`config.mk`:
```
export PLATFORM = asap7
export DESIGN_NAME = mem_access_sequencer
export DESIGN_NICKNAME = d
export VERILOG_FILES = /design/src/rtl/mem_access_sequencer.sv
export SDC_FILE = /design/constraint.sdc
export NUM_CORES = 1
export LEC_CHECK = 0
export BUFFER_PORTS_ARGS = -buffer_cell BUFx2_ASAP7_75t_R
export CAP_MARGIN = 20
export CORE_MARGIN = 1.5
export CORE_UTILIZATION = 52
export CORNER = BC
export CTS_CLUSTER_DIAMETER = 40
export DETAILED_ROUTE_END_ITERATION = 8
export PLACE_DENSITY = 0.86
export SLEW_MARGIN = 20
export SYNTH_ARGS = -nofsm -noshare
export SYNTH_HDL_FRONTEND = slang
export SYNTH_SLANG_ARGS = --single-unit
```
`constraint.sdc`:
```
# times in ps, capacitances in fF
create_clock -name clk -period 320 [get_ports clk]
set_input_delay 16 -clock clk [delete_from_list [all_inputs] [get_ports clk]]
set_output_delay 16 -clock clk [all_outputs]
set_load 2 [all_outputs]
```
`src/rtl/mem_access_sequencer.sv`:
```
// Sequences one pipeline load/store into big-endian single-byte accesses on a
// byte-wide RAM, stalling the pipeline until a registered completion pulse.
module mem_access_sequencer #(
    parameter int MEM_BYTES = 40,
    parameter int ADDR_W    = 32
) (
    input  logic              clk,
    input  logic              reset,
    input  logic              req,
    input  logic [1:0]        memread,
    input  logic [1:0]        memwrite,
    input  logic [ADDR_W-1:0] address,
    input  logic [31:0]       writedata,
    output logic              stall,
    output logic              ready,
    output logic              err,
    output logic [31:0]       read_data,
    output logic [ADDR_W-1:0] mem_addr,
    output logic              mem_we,
    output logic [7:0]        mem_wdata,
    input  logic [7:0]        mem_rdata,
    output logic [1:0]        dbg_state
);

    typedef enum logic [1:0] {
        S_IDLE = 2'd0,
        S_XFER = 2'd1,
        S_DONE = 2'd2
    } state_t;

    localparam logic [ADDR_W:0] MEM_LIMIT = (ADDR_W+1)'(MEM_BYTES);

    state_t            state_q;
    logic              is_load_q;
    logic [1:0]        size_q;
    logic [1:0]        k_q;
    logic [31:0]       wdata_q;
    logic [23:0]       shift_q;
    logic              ready_q;
    logic              err_q;
    logic [31:0]       read_data_q;
    logic [ADDR_W-1:0] mem_addr_q;
    logic              mem_we_q;
    logic [7:0]        mem_wdata_q;

    // Size code shared by both opcode fields: 01 word, 10 byte, 11 half.
    function automatic logic [2:0] nbytes(input logic [1:0] sz);
        case (sz)
            2'b01:   return 3'd4;
            2'b11:   return 3'd2;
            default: return 3'd1;
        endcase
    endfunction

    function automatic logic [7:0] byte_sel(input logic [31:0] d, input logic [1:0] idx);
        return d[8*idx +: 8];
    endfunction

    // Byte index to store in the beat after beat k: (N-1) - (k+1).
    function automatic logic [1:0] next_store_idx(input logic [1:0] sz, input logic [1:0] k);
        logic [2:0] idx;
        idx = nbytes(sz) - 3'd2 - {1'b0, k};
        return idx[1:0];
    endfunction

    logic [1:0]      req_size;
    logic [2:0]      req_n;
    logic [1:0]      req_first_idx;
    logic            req_bad_op;
    logic            req_misaligned;
    logic [ADDR_W:0] req_end;
    logic            req_out_of_range;
    logic            req_invalid;
    logic            req_is_store;
    logic            xfer_last;
    logic [31:0]     assembled;
    logic [31:0]     load_result;

    always_comb begin
        req_size         = memread | memwrite;
        req_n            = nbytes(req_size);
        req_first_idx    = 2'(req_n - 3'd1);
        req_bad_op       = (memread != 2'b00) == (memwrite != 2'b00);
        req_misaligned   = ((req_size == 2'b01) && (address[1:0] != 2'b00)) ||
                           ((req_size == 2'b11) && address[0]);
        // One extra bit so an address near the top cannot wrap past the limit.
        req_end          = {1'b0, address} + {{(ADDR_W-2){1'b0}}, req_n};
        req_out_of_range = req_end > MEM_LIMIT;
        req_invalid      = req_bad_op || req_misaligned || req_out_of_range;
        req_is_store     = memwrite != 2'b00;
    end

    always_comb begin
        xfer_last = {1'b0, k_q} == (nbytes(size_q) - 3'd1);
        // The final byte is still on mem_rdata when the result is formed.
        assembled = {shift_q, mem_rdata};
        case (size_q)
            2'b01:   load_result = assembled;
            2'b11:   load_result = {{16{assembled[15]}}, assembled[15:0]};
            default: load_result = {{24{assembled[7]}}, assembled[7:0]};
        endcase
    end

    always_ff @(posedge clk or posedge reset) begin
        if (reset) begin
            state_q     <= S_IDLE;
            is_load_q   <= 1'b0;
            size_q      <= 2'b00;
            k_q         <= 2'd0;
            wdata_q     <= 32'd0;
            shift_q     <= 24'd0;
            ready_q     <= 1'b0;
            err_q       <= 1'b0;
            read_data_q <= 32'd0;
            mem_addr_q  <= '0;
            mem_we_q    <= 1'b0;
            mem_wdata_q <= 8'd0;
        end else begin
            ready_q <= 1'b0;
            err_q   <= 1'b0;
            case (state_q)
                S_IDLE: begin
                    mem_addr_q  <= '0;
                    mem_we_q    <= 1'b0;
                    mem_wdata_q <= 8'd0;
                    if (req) begin
                        is_load_q <= !req_is_store;
                        size_q    <= req_size;
                        wdata_q   <= writedata;
                        k_q       <= 2'd0;
                        if (req_invalid) begin
                            state_q <= S_DONE;
                            ready_q <= 1'b1;
                            err_q   <= 1'b1;
                        end else begin
                            state_q     <= S_XFER;
                            mem_addr_q  <= address;
                            mem_we_q    <= req_is_store;
                            mem_wdata_q <= req_is_store ? byte_sel(writedata, req_first_idx) : 8'd0;
                        end
                    end
                end
                S_XFER: begin
                    if (is_load_q) begin
                        shift_q <= {shift_q[15:0], mem_rdata};
                    end
                    if (xfer_last) begin
                        state_q     <= S_DONE;
                        ready_q     <= 1'b1;
                        mem_addr_q  <= '0;
                        mem_we_q    <= 1'b0;
                        mem_wdata_q <= 8'd0;
                        if (is_load_q) begin
                            read_data_q <= load_result;
                        end
                    end else begin
                        k_q         <= k_q + 2'd1;
                        mem_addr_q  <= mem_addr_q + ADDR_W'(1);
                        mem_wdata_q <= is_load_q ? 8'd0 : byte_sel(wdata_q, next_store_idx(size_q, k_q));
                    end
                end
                S_DONE: begin
                    state_q <= S_IDLE;
                end
                default: begin
                    state_q <= S_IDLE;
                end
            endcase
        end
    end

    assign stall     = req & ~ready_q;
    assign ready     = ready_q;
    assign err       = err_q;
    assign read_data = read_data_q;
    assign mem_addr  = mem_addr_q;
    assign mem_we    = mem_we_q;
    assign mem_wdata = mem_wdata_q;
    assign dbg_state = state_q;

endmodule

```
`asap7_excerpts/config.mk`:
```
# Some lines of asap7/config.mk
# The design's config.mk overrides what is set with ?=.
export DONT_USE_CELLS          = *x1p*_ASAP7* *xp*_ASAP7*
export DONT_USE_CELLS          += SDF* ICG*
export PLACE_DENSITY ?= 0.60
export MIN_ROUTING_LAYER       ?= M2
export MIN_CLK_ROUTING_LAYER   ?= M4
export MAX_ROUTING_LAYER       ?= M7
```
`asap7_excerpts/tech.lef`:
```
# Some lines of asap7/lef/asap7_tech_1x_201209.lef
LAYER M2
  TYPE ROUTING ;
  DIRECTION HORIZONTAL ;
  WIDTH 0.018 ;
  PITCH 0.045 0.036 ;
END M2
LAYER M3
  TYPE ROUTING ;
  DIRECTION VERTICAL ;
  PITCH 0.036 ;
  WIDTH 0.018 ;
END M3
LAYER M4
  TYPE ROUTING ;
  DIRECTION HORIZONTAL ;
  PITCH 0.048 ;
  WIDTH 0.024 ;
END M4
LAYER M5
  TYPE ROUTING ;
  DIRECTION VERTICAL ;
  PITCH 0.048 ;
  WIDTH 0.024 ;
END M5
LAYER M6
  TYPE ROUTING ;
  DIRECTION HORIZONTAL ;
  PITCH 0.064 ;
  WIDTH 0.032 ;
END M6
LAYER M7
  TYPE ROUTING ;
  DIRECTION VERTICAL ;
  PITCH 0.064 ;
  WIDTH 0.032 ;
  TYPE ROUTING ;
  DIRECTION VERTICAL ;
END M7
# Some lines of asap7/lef/asap7sc7p5t_28_R_1x_220121a.lef
SITE asap7sc7p5t
  CLASS CORE ;
  SIZE 0.054 BY 0.270 ;
END asap7sc7p5t
```
`asap7_excerpts/setRC.tcl`:
```
# Some lines of asap7/setRC.tcl
# kohm/um and fF/um, for estimates until the routed wires are extracted.
set_layer_rc -layer M2 -resistance 4.62311E-02 -capacitance 1.84542E-01
set_layer_rc -layer M3 -resistance 3.63251E-02 -capacitance 1.53955E-01
set_layer_rc -layer M4 -resistance 2.03083E-02 -capacitance 1.89434E-01
set_layer_rc -layer M5 -resistance 1.93005E-02 -capacitance 1.71593E-01
set_layer_rc -layer M6 -resistance 1.18619E-02 -capacitance 1.76146E-01
set_layer_rc -layer M7 -resistance 1.25311E-02 -capacitance 1.47030E-01
set_wire_rc -signal -resistance 3.23151E-02 -capacitance 1.73323E-01
set_wire_rc -clock -resistance 5.13971E-02 -capacitance 1.44549E-01
```
`asap7_excerpts/cells.lib`:
```
/* Parts of the Liberty data used for synthesis and timing (excerpt, values as in the source). It
   holds, for a selection of cell families, the type with the most total area after synthesis of run
   1. Some cells of the worst setup path after synthesis of run 1 are included. Delay tables are
   given for some arcs of that path. Units and nominal conditions, the same in each file, are given
   once. Other cells, attributes and tables are omitted. */
/* asap7/lib/NLDM/asap7sc7p5t_AO_RVT_FF_nldm_211120.lib.gz */
library (asap7sc7p5t_AO_RVT_FF_nldm_211120) {
  delay_model : table_lookup;
  capacitive_load_unit (1,ff);
  leakage_power_unit : "1pW";
  time_unit : "1ps";
  voltage_unit : "1V";
  input_threshold_pct_fall : 50;
  input_threshold_pct_rise : 50;
  nom_temperature : 0;
  nom_voltage : 0.77;
  output_threshold_pct_fall : 50;
  output_threshold_pct_rise : 50;
  slew_lower_threshold_pct_fall : 10;
  slew_lower_threshold_pct_rise : 10;
  slew_upper_threshold_pct_fall : 90;
  slew_upper_threshold_pct_rise : 90;
  operating_conditions (PVT_0P77V_0C) {
    process : 1;
    temperature : 0;
    voltage : 0.77;
  }
  cell (AO21x1_ASAP7_75t_R) {
    area : 0.08748;
    leakage_power () {
      value : 82.0151;
    }
    pin (Y) {
      direction : output;
      function : "(A1 * A2) + (B)";
    }
    pin (A1) {
      direction : input;
      capacitance : 0.620008;
    }
    pin (A2) {
      direction : input;
      capacitance : 0.634173;
    }
    pin (B) {
      direction : input;
      capacitance : 0.634463;
    }
  }
}
/* asap7/lib/NLDM/asap7sc7p5t_OA_RVT_FF_nldm_211120.lib.gz */
library (asap7sc7p5t_OA_RVT_FF_nldm_211120) {
  cell (OA21x2_ASAP7_75t_R) {
    area : 0.10206;
    leakage_power () {
      value : 118.393;
    }
    pin (Y) {
      direction : output;
      function : "(A1 * B) + (A2 * B)";
    }
    pin (A1) {
      direction : input;
      capacitance : 0.618357;
    }
    pin (A2) {
      direction : input;
      capacitance : 0.64849;
    }
    pin (B) {
      direction : input;
      capacitance : 0.636321;
    }
  }
}
/* asap7/lib/NLDM/asap7sc7p5t_SIMPLE_RVT_FF_nldm_211120.lib.gz */
library (asap7sc7p5t_SIMPLE_RVT_FF_nldm_250407) {
  lu_table_template (delay_template_7x7) {
    variable_1 : input_net_transition;
    variable_2 : total_output_net_capacitance;
  }
  cell (OR3x2_ASAP7_75t_R) {
    area : 0.10206;
    pin (Y) {
      direction : output;
      function : "(A) + (B) + (C)";
      timing () {
        related_pin : "C";
        timing_sense : positive_unate;
        timing_type : combinational;
        cell_fall (delay_template_7x7) {
          index_1 ("5, 10, 20, 40, 80, 160, 320");
          index_2 ("1.44, 2.88, 5.76, 11.52, 23.04, 46.08, 92.16");
          values ( \
            "24.4282, 27.352, 32.0677, 39.999, 54.1627, 81.231, 134.858", \
            "25.3237, 28.2422, 32.9567, 40.8896, 55.0685, 82.1443, 135.765", \
            "27.023, 29.9376, 34.6591, 42.5824, 56.7753, 83.8553, 137.487", \
            "29.9781, 32.9546, 37.7433, 45.7129, 59.8987, 86.976, 140.602", \
            "34.5943, 37.6557, 42.5685, 50.7063, 65.0995, 92.2696, 145.905", \
            "42.199, 45.4343, 50.6399, 58.895, 73.4605, 100.756, 154.493", \
            "55.0278, 58.5305, 64.044, 72.8799, 87.8003, 115.302, 169.005" \
          );
        }
      }
    }
    pin (A) {
      direction : input;
      capacitance : 0.654571;
    }
    pin (B) {
      direction : input;
      capacitance : 0.613134;
    }
    pin (C) {
      direction : input;
      capacitance : 0.643408;
    }
  }
}
/* asap7/lib/NLDM/asap7sc7p5t_SEQ_RVT_FF_nldm_220123.lib */
library (asap7sc7p5t_SEQ_RVT_FF_nldm_220123) {
  lu_table_template (delay_template_7x7) {
    variable_1 : input_net_transition;
    variable_2 : total_output_net_capacitance;
  }
  cell (DFFASRHQNx1_ASAP7_75t_R) {
    area : 0.37908;
    leakage_power () {
      value : 190.671;
    }
    pin (QN) {
      direction : output;
      function : "IQN";
      timing () {
        related_pin : "CLK";
        timing_sense : non_unate;
        timing_type : rising_edge;
        cell_fall (delay_template_7x7) {
          index_1 ("5, 10, 20, 40, 80, 160, 320");
          index_2 ("0.72, 1.44, 2.88, 5.76, 11.52, 23.04, 46.08");
          values ( \
            "36.5224, 40.4407, 46.7566, 56.3899, 71.9257, 99.6584, 153.253", \
            "38.0546, 41.9779, 48.2945, 57.9249, 73.4601, 101.169, 154.744", \
            "40.8568, 44.7739, 51.0991, 60.73, 76.2625, 103.966, 157.508", \
            "45.0069, 48.9207, 55.2367, 64.8754, 80.4174, 108.155, 161.747", \
            "50.5199, 54.4289, 60.7485, 70.3828, 85.9414, 113.695, 167.257", \
            "57.7569, 61.6462, 67.9493, 77.5765, 93.1119, 120.851, 174.49", \
            "66.8251, 70.6945, 76.9778, 86.5942, 102.135, 129.85, 183.41" \
          );
        }
      }
    }
    pin (CLK) {
      direction : input;
      capacitance : 0.503152;
    }
    pin (D) {
      direction : input;
      capacitance : 0.623429;
    }
    pin (RESETN) {
      direction : input;
      capacitance : 0.802909;
    }
    pin (SETN) {
      direction : input;
      capacitance : 1.16446;
    }
    ff (IQN,IQNN) {
      clear : "!SETN";
      clocked_on : "CLK";
      next_state : "!D";
      preset : "!RESETN";
    }
  }
}
```
# ---- The excerpt's cells in the synthesized netlist of run 1
# cell_type n total_area_um2
set synth_cell_usage {}
lappend synth_cell_usage {DFFASRHQNx1 138 52.313}
lappend synth_cell_usage {OA21x2 74 7.552}
lappend synth_cell_usage {AO21x1 66 5.774}
lappend synth_cell_usage {OR3x2 2 0.204}
lappend synth_cell_usage {{other types (34)} 596 54.296}
lappend synth_cell_usage {{all cells} 876 120.139}

# ---- Cell delays on the worst setup path before layout of run 1
# Ideal clock, no wire load.
dict set report synth_launch {
  path_kind {register to register}
  launch_clock_arrival_ps 0.0
}
# cell_type arc edge_in_out input_slew_ps fanout load_cap_fF cell_delay_ps t_out_ps
set synth_arcs {}
lappend synth_arcs {DFFASRHQNx1 {CLK to QN} {rise to fall} 0.0 5 3.94 48.8 48.8}
lappend synth_arcs {OR3x2 {A to Y} {fall to fall} 31.8 5 3.08 33.3 82.1}
lappend synth_arcs {OR4x1 {C to Y} {fall to fall} 14.8 1 1.33 29.2 111.3}
lappend synth_arcs {BUFx6f {A to Y} {fall to fall} 13.2 8 6.30 16.2 127.5}
lappend synth_arcs {OR5x1 {D to Y} {fall to fall} 8.9 1 1.33 34.4 161.9}
lappend synth_arcs {BUFx6f {A to Y} {fall to fall} 14.9 8 5.84 16.5 178.5}
lappend synth_arcs {OR4x1 {C to Y} {fall to fall} 8.6 3 1.86 29.9 208.4}
lappend synth_arcs {OR3x2 {C to Y} {fall to fall} 16.1 6 5.30 33.2 241.6}
lappend synth_arcs {OR5x1 {E to Y} {fall to fall} 20.2 3 2.20 39.7 281.3}
lappend synth_arcs {OR3x1 {C to Y} {fall to fall} 19.4 1 1.38 24.6 305.9}
lappend synth_arcs {OAI21x1 {B to Y} {fall to rise} 11.9 1 0.62 5.9 311.8}
dict set report synth_capture {
  arrival_ps 311.8
  required_time_ps 304.7
  path_slack_ps -7.1
}

==> results of run 1 <==
where the power goes:
| part | switching [W] | internal (W) |
|---|---|---|
| combinational | 0.000169 | 0.000174 |
| clock | 0.000315 | 0.000345 |
| sequential | 0.0000334 | 0.000518 |
cell usage after synthesis (all sizes together) (10+ instances only):
| library cell | n |
|---|---|
| DFFASRHQN | 138 |
| INV | 110 |
| OA21 | 74 |
| AO21 | 66 |
| NAND2 | 62 |
| BUF | 51 |
| AOI21 | 49 |
| AND2 | 46 |
| OR3 | 46 |
| OA211 | 44 |
| AND3 | 40 |
| OAI21 | 26 |
| NOR2 | 23 |
| OR2 | 18 |
| AND4 | 12 |
| OA22 | 10 |
cell type report:
cell class	instances	area (um2)
fillers	1031	69.2
multi-input cells	576	59.2
flip-flops and latches	138	52.3
repair buffers	323	24.1
tie cells	138	6.04
inverters	110	4.84
clock buffers	18	3.54
well taps	110	3.21
clock inverters	14	2.96
worst max-delay path, delay by kind of cell (launching register included):
family / cells / cell delay (ps)
flip-flops: 1 / 51
AO/OA/AOI/OAI: 1 / 6
AND/OR/NAND/NOR: 7 / 230
cells by family (layout without fill, tap and decap cells):
family | count (synthesis) | in the layout | share of synthesized area
AND/OR/NAND/NOR | 280 | 280 | 0.217
buffers and inverters | 161 | 465 | 0.0723
flip-flops | 138 | 138 | 0.435
AO/OA/AOI/OAI | 287 | 287 | 0.263
XOR/XNOR | 9 | 9 | 0.0120
other | 1 | 138 | 0.000364
cell usage in the layout, fill, tap and decap left out, types with 4 or more instances in the layout:
cell	count
OA22x2	10
OR4x1	9
OR5x1	6
BUFx2	299
AND2x2	46
AOI21x1	49
BUFx3	21
BUFx10	16
NAND3x1	9
XNOR2x2	8
TIEHIx1	138
AND4x1	12
OR3x1	43
CKINVDCx5p33	5
DFFASRHQNx1	138
OR2x2	17
OA211x2	44
INVx1	109
NAND2x1	61
AO32x1	7
AND5x1	6
AND3x1	40
INVx5	4
AO21x1	66
OA21x2	74
NOR2x1	23
OAI21x1	26
registers in the layout, summed over array words and instances, names as in the netlist:
name	flops
wdata_q	32
err	1
mem_addr	32
ready	1
mem_we	1
mem_wdata	8
k_q	2
is_load_q	1
size_q	2
read_data	32
shift_q	24
dbg_state	2
path summary, 6_finish.rpt:
kind | from | endpoint | slack [ps] | depth (start not counted)
max in group asynchronous | reset | mem_addr[27] | 242 | 6
hold / removal | reset | read_data[21] | 2 | 5
setup / recovery | mem_addr[1] | mem_addr[31] | 14 | 8
min in group clk | writedata[8] | wdata_q[8] | 2 | 5
setup reg to reg | mem_addr[1] | mem_addr[31] | 14 | 8
hold reg to reg | mem_addr[31] | mem_addr[31] | 39 | 1
through the flow:
| stage | setup slack (ps) | power (W) | hold slack (ps) | cell area (um2) |
|---|---|---|---|---|
| floorplan | -0.941 | 0.000784 | 20.9 | 126 |
| global placement | 14.4 | 0.000845 | 32.5 | 139 |
| detailed placement | 9.48 | 0.000848 | 32.7 | 139 |
| CTS | 18.6 | 0.00155 | 0.385 | 156 |
| global route | 9.69 | 0.00160 | 0.338 | 156 |
| finish | 14.4 | 0.00156 | 1.56 | 156 |
per-layer routing:
metal | track usage | up-vias | part of all wire
M6 | 0 | 0 | 0
M2 | 0.224 | 5386 | 0.33
M5 | 0.0302 | 2 | 0.034
M4 | 0.0273 | 107 | 0.11
M7 | 0 | - | 0
M1 | - | 3741 | -
M3 | 0.223 | 755 | 0.52
repair_timing:
item	4_1_cts	5_1_grt
hold buffers	141	2
setup buffers	0	0
hold endpoints to repair	112	2
==> out/metrics.yaml, run 1 <==
timing:
  worst_pin_slew_ps: 128
  finalSetupTns_ps: 0
  slew_viol_final: 0
  fmax_mhz: 3270
  slew_headroom: 0.599
  setup_viol: 0
  fin_crit_sh: 0.955
  fin_skew_ps: 4.26
  fin_crit_ps: 306
  hold_viol_final: 0
  rsz0062_at_grt: "no"
synthesis:
  yosys.area.top_type: "DFFASRHQNx1"
  ys_warn_count: 1
  synth_async_sr_flop_share: 1.00
  ys_seq_elements: 138
  postSynthCellCount: 876
  synth_flop_cell: "DFFASRHQNx1"
  synth.area.top_cells: "DFFASRHQNx1, OA21x2, AO21x1"
  netlist_area_um2: 120
  yosysTopAreaCellShare: 0.435
  avgSynthCellArea_um2: 0.137
  ys_types: 38
  ys_seq_area_frac: 0.435
worst_setup_path:
  worst_ep_arrival_time_ps: 353
  cp_max_fo: 6
  critPathRequiredTime_ps: 368
  crit_slowest_cell: "DFFASRHQNx1"
  crit_chain: "OR3x2 > OR4x1 > OR5x1 > OR4x1 > OR3x2 > OR5x1 > OR3x1 > OAI21x1"
  worstSetupPathType: "reg -> reg"
  cp-end-kind: "flop"
  cp-start-kind: "flop"
  cpPeakStageDelay_ps: 52
power_and_ir_drop:
  p_per_area_nw_per_um2: 9960
  ir_worst_vdd_mv: 4.88
  leakagePower_nw: 80.5
final_layout:
  synthToLayoutAreaGrowth_pct: 30.0
  final_cells: 1427
  postLayoutCoreUtil: 0.693
  nNetsFinal: 1383
  diodes: 0
  drive_gt1_frac: 0.431
grt:
  grt_start_max_net_pins: 56
  grt_pass1_vias: 9153
  grt_pass1_wl_um: 4480
  grt_overflow_total: 0
  grt_use_total: 0.104
clock_network:
  cts_resized: 0
  cts_buffers: 17
  cts_sinks: 138
  cts_tree: "done"
  clock_latency_ps: 64
  clkTransAtPathRegs_ps: 13
  htree_levels: 4
  cts_root_buf: "BUFx4"
  clk_path_buf_depth: 2
detailed_routing:
  wire_per_inst_um: 1.99
  dr.pass1.iters: 4
  drtAntennaViolNets: 0
  drc: 0
  dr_total_vias: 9991
  m3RoutedLength_um: 1470
  wl_m4_um: 318
  viasPerCell: 7.00
  m2_length_um: 946
  routed_wl_um: 2840
  drt_iter0_drc: 254
die:
  die_w_um: 18.2
  ios: 157
  dieArea_um2: 331
  coreArea_um2: 225
  dieHeight_um: 18.2
  initial_core_util: 0.533
  fp-row-count: 55
flow_run:
  max_cap_viol_count: 0
placed_design:
  dp_hpwl_um: 2000
  portBuffers: 156
  dp.cells: 1252
  gp_congestion: 0.555
status:
  outcome: "completed"
hold_path:
  hold_class: "in -> async"
Power figures use the tool's default switching activity.
==> run 2, diff against run 1 <==
--- a/config.mk
+++ b/config.mk
@@ -13,6 +13,7 @@
 export CTS_CLUSTER_DIAMETER = 40
 export DETAILED_ROUTE_END_ITERATION = 8
 export PLACE_DENSITY = 0.86
+export REMOVE_ABC_BUFFERS = 1
 export SLEW_MARGIN = 20
 export SYNTH_ARGS = -nofsm -noshare
 export SYNTH_HDL_FRONTEND = slang
==> out/metrics.yaml, run 2 (synthesized netlist as in run 1, its figures left out) <==
status:
  outcome: "completed"
grt:
  grt_overflow_total: 0
  grt_start_max_net_pins: 65
  grt_pass1_vias: 9274
  grt_pass1_wl_um: 4510
  grt_use_total: 0.104
final_layout:
  diodes: 0
  drive_gt1_frac: 0.429
  final_area_um2: 155
  synthToLayoutAreaGrowth_pct: 28.6
  postLayoutCoreUtil: 0.686
  multi_input_area_um2: 59.2
  final_cells: 1423
  ff_latch_area_um2: 52.3
  final_common_cell: "BUFx2"
  nNetsFinal: 1379
  fill_cells: 1060
  final_cell_mix: "BUFx2, DFFASRHQNx1, TIEHIx1"
worst_setup_path:
  reg2reg_slack_ps: 20
  critPathRequiredTime_ps: 368
  worst_ep_arrival_time_ps: 348
  cp_top_family: "simple AND/OR/NAND/NOR gates"
  worstSetupPathType: "reg -> reg"
  crit_chain: "OR3x2 > OR4x1 > OR5x1 > OR4x1 > OR3x2 > OR5x1 > OR3x1 > OAI21x1"
  path_buf_inv: 0
  cpPeakStageDelay_ps: 51
  crit_slowest_cell: "DFFASRHQNx1"
  cp_max_fo: 5
  cp-start-kind: "flop"
  cp-end-kind: "flop"
clock_network:
  cts_root_buf: "BUFx4"
  htree_levels: 4
  clk_path_buf_depth: 2
  cts_buffers: 17
  clock_latency_ps: 64
  cts_tree: "done"
  cts_sinks: 138
  clkTransAtPathRegs_ps: 15
placed_design:
  dp.cells: 1252
  gp_congestion: 0.561
  portBuffers: 156
  placed_area_um2: 139
  dp_hpwl_um: 1980
power_and_ir_drop:
  power_w: 0.00158
  pwr-share-clk: 0.432
  leakagePower_nw: 80.5
  p_per_area_nw_per_um2: 10200
  netSwitchingFraction: 0.311
  sequentialPowerShare: 0.349
  comb_power_share: 0.218
  internal_power_w: 0.00109
  ir_worst_vdd_mv: 4.36
  p_switching_w: 0.000491
die:
  dieArea_um2: 331
  ios: 157
  die_w_um: 18.2
  fp-row-count: 55
  coreArea_um2: 225
  dieHeight_um: 18.2
  initial_core_util: 0.533
detailed_routing:
  drtAntennaViolNets: 0
  wire_per_inst_um: 2.00
  routed_wl_um: 2840
  drt_iter0_drc: 331
  drc: 0
  dr_total_vias: 10000
  dr.pass1.iters: 4
  viasPerCell: 7.04
hold_path:
  hold_class: "in -> reg"
timing:
  fin_crit_sh: 0.938
  fin_skew_ps: 3.97
  slew_headroom: 0.384
  setup_viol: 0
  worst_pin_slew_ps: 197
  hold_slack_ps: 1.72
  fmax_mhz: 3330
  slew_viol_final: 0
  hold_viol_final: 0
  rsz0062_at_grt: "no"
  fin_crit_ps: 300
flow_run:
  max_cap_viol_count: 0
-- run 2: changes by cell type in the layout (fill, tap and decap cells not counted) --
cell	change
BUFx2	-4
BUFx6f	-1
BUFx12	+3
BUFx3	+1
INVx3	+2
INVx4	+1
CKINVDCx6p67	-2
INVx5	+1
CKINVDCx5p33	-5
-- run 2: area by class of cell --
cell class	count	share of cell area
repair buffers	319	0.154
multi-input cells	576	0.383
tie cells	138	0.0391
well taps	110	0.0208
clock inverters	11	0.00642
clock buffers	21	0.0275
flip-flops and latches	138	0.339
inverters	110	0.0313
-- run 2: worst register-to-register path: stages (launching register included) --
cell         delay, ps
DFFASRHQNx1         51
OR3x2               34
OR4x1               30
OR5x1               37
OR4x1               35
OR3x2               28
OR5x1               39
OR3x1               25
OAI21x1              6
-- run 2: through the flow --
step / TNS [ps] / worst slack, ps
after CTS: 0 / 20.3
after floorplan: -9444 / -159
after detailed placement: 0 / 6.46
after global placement: 0 / 11.8
after global routing: 0 / 11.1
final: 0 / 19.9
-- run 2: layer usage --
layer,part of all wire,wire (um),vias up,global-route usage
M1,-,-,3733,-
M2,0.33,927,5359,0.229
M3,0.50,1420,806,0.213
M4,0.13,372,122,0.0311
M5,0.043,123,0,0.0335
M6,0,0,0,0
M7,0,0,-,0
-- run 2: final timing paths --
path,from,cells after the start,end
max in group asynchronous,reset,6,mem_we
max,mem_addr[1],8,mem_addr[31]
min reg2reg,mem_addr[31],1,mem_addr[31]
min in group asynchronous,reset,5,mem_addr[15]
min,writedata[28],5,wdata_q[28]
max reg2reg,mem_addr[1],8,mem_addr[31]
-- run 2: what timing repair did --
| action | in CTS | in global routing |
|---|---|---|
| hold buffers | 138 | 1 |
| gates resized for setup | 0 | 0 |
| setup buffers | 0 | 0 |
| endpoints found under the hold margin | 117 | 1 |
-- run 2: power groups by stage --
stage / logic (W) / clock network (W) / registers, W
4_1_cts: 0.000339 / 0.000683 / 0.000550
3_5_place_dp: 0.000289 / 0 / 0.000560
5_1_grt: 0.000359 / 0.000704 / 0.000552
2_1_floorplan: 0.000212 / 0 / 0.000565
6_report: 0.000344 / 0.000682 / 0.000551
3_3_place_gp: 0.000286 / 0 / 0.000560
==> run 3, diff against run 2 <==
--- a/config.mk
+++ b/config.mk
@@ -7,12 +7,14 @@
 export LEC_CHECK = 0
 export BUFFER_PORTS_ARGS = -buffer_cell BUFx2_ASAP7_75t_R
 export CAP_MARGIN = 20
+export CELL_PAD_IN_SITES_DETAIL_PLACEMENT = 0
+export CELL_PAD_IN_SITES_GLOBAL_PLACEMENT = 1
 export CORE_MARGIN = 1.5
-export CORE_UTILIZATION = 52
+export CORE_UTILIZATION = 41
 export CORNER = BC
 export CTS_CLUSTER_DIAMETER = 40
 export DETAILED_ROUTE_END_ITERATION = 8
-export PLACE_DENSITY = 0.86
+export PLACE_DENSITY = 0.85
 export REMOVE_ABC_BUFFERS = 1
 export SLEW_MARGIN = 20
 export SYNTH_ARGS = -nofsm -noshare
==> out/metrics.yaml, run 3 (synthesized netlist as in run 1, its figures left out) <==
grt:
  grt_start_max_net_pins: 137
  grt_pass1_vias: 8962
  grt_use_total: 0.0856
  grt_pass1_wl_um: 4580
  grt_overflow_total: 0
power_and_ir_drop:
  p_per_area_nw_per_um2: 9870
  power_w: 0.00153
  ir_worst_vdd_mv: 4.19
  leakagePower_nw: 80.5
clock_network:
  cts_sinks: 138
  clk_path_buf_depth: 2
  cts_root_buf: "BUFx4"
  clock_latency_ps: 63
  cts_buffers: 17
  htree_levels: 4
  cts_resized: 0
  clkTransAtPathRegs_ps: 13
  cts_tree: "done"
die:
  coreArea_um2: 286
  ios: 157
  dieHeight_um: 20.1
  fp-row-count: 62
  initial_core_util: 0.421
  die_w_um: 20.1
  dieArea_um2: 405
timing:
  fin_skew_ps: 4.35
  fmax_mhz: 3250
  hold_viol_final: 0
  hold_slack_ps: 3.22
  slew_headroom: 0.583
  worst_pin_slew_ps: 133
  fin_crit_ps: 308
  slew_viol_final: 0
  rsz0062_at_grt: "no"
  worst_slack_ps: 12.1
  fin_crit_sh: 0.962
  setup_viol: 0
worst_setup_path:
  critPathRequiredTime_ps: 368
  cp-end-kind: "flop"
  cp-start-kind: "flop"
  cp_max_fo: 6
  worstSetupPathType: "reg -> reg"
  worst_ep_arrival_time_ps: 356
placed_design:
  dp_hpwl_um: 2040
  place_ws_ps: 6.53
  portBuffers: 156
  dp.cells: 1265
  gp_congestion: 0.545
final_layout:
  drive_gt1_frac: 0.431
  final_cells: 1441
  final_cell_mix: "BUFx2, DFFASRHQNx1, TIEHIx1"
  nNetsFinal: 1383
  synthToLayoutAreaGrowth_pct: 29.2
  diodes: 0
  final_common_cell: "BUFx2"
detailed_routing:
  dr_total_vias: 9823
  viasPerCell: 6.82
  drtAntennaViolNets: 0
  routed_wl_um: 2870
  wire_per_inst_um: 1.99
  drc: 0
  drt_iter0_drc: 232
  dr.pass1.iters: 4
status:
  outcome: "completed"
flow_run:
  max_cap_viol_count: 0
hold_path:
  hold_class: "in -> reg"
run 3: cell count changes in the layout (fill, tap and decap cells not counted):
cell / before / now
BUFx12: 3 / 0
INVx4: 3 / 2
CKINVDCx5p33: 0 / 1
BUFx2: 295 / 299
BUFx16f: 0 / 1
INVx5: 5 / 8
BUFx6f: 2 / 1
run 3: path summary, 6_finish.rpt:
| kind | start | endpoint | slack, ps | depth (start not counted) |
|---|---|---|---|---|
| max in group asynchronous | reset | mem_wdata[7] | 194 | 8 |
| worst min-delay path | writedata[19] | wdata_q[19] | 3 | 5 |
| min in group asynchronous | reset | mem_addr[19] | 13 | 7 |
| worst max-delay path | mem_addr[1] | mem_addr[31] | 12 | 8 |
| worst min register to register | mem_addr[31] | mem_addr[31] | 39 | 1 |
| worst max register to register | mem_addr[1] | mem_addr[31] | 12 | 8 |
run 3: timing repair:
action	in CTS	in global routing
endpoints found under the hold margin	73	2
hold buffers	141	2
setup buffers	0	0
run 3: final cells by class:
cell class | instances | area, um2
fillers | 1572 | 130
tie cells | 138 | 6.04
repair buffers | 323 | 24.2
well taps | 124 | 3.62
clock buffers | 18 | 3.54
inverters | 110 | 4.84
multi-input cells | 576 | 59.2
flip-flops and latches | 138 | 52.3
clock inverters | 14 | 1.53
run 3: worst max-delay path: stages, from the launching register on:
cell and delay, ps:
DFFASRHQNx1 51, OR3x2 34, OR4x1 30, OR5x1 36
OR4x1 33, OR3x2 34, OR5x1 41, OR3x1 25
OAI21x1 6
run 3: per-layer routing:
layer / global-route usage / wire (um) / part of all wire
M7: 0 / 0 / 0
M6: 0 / 0 / 0
M5: 0.0244 / 98 / 0.034
M4: 0.0270 / 331 / 0.12
M3: 0.168 / 1390 / 0.48
M2: 0.199 / 1050 / 0.37
run 3: stage by stage:
| step | utilization | TNS (ps) | cell area [um2] |
|---|---|---|---|
| after floorplan | - | -9444 | 122 |
| after global placement | 0.488 | 0 | 139 |
| after detailed placement | 0.488 | 0 | 139 |
| after CTS | 0.542 | 0 | 155 |
| after global routing | 0.543 | 0 | 155 |
| final | 0.543 | 0 | 155 |
run 3: power by group:
part	leakage, nW	switching, W	internal [W]
clock	4.38	0.000299	0.000339
combinational	60.4	0.000168	0.000175
sequential	15.7	0.0000321	0.000519
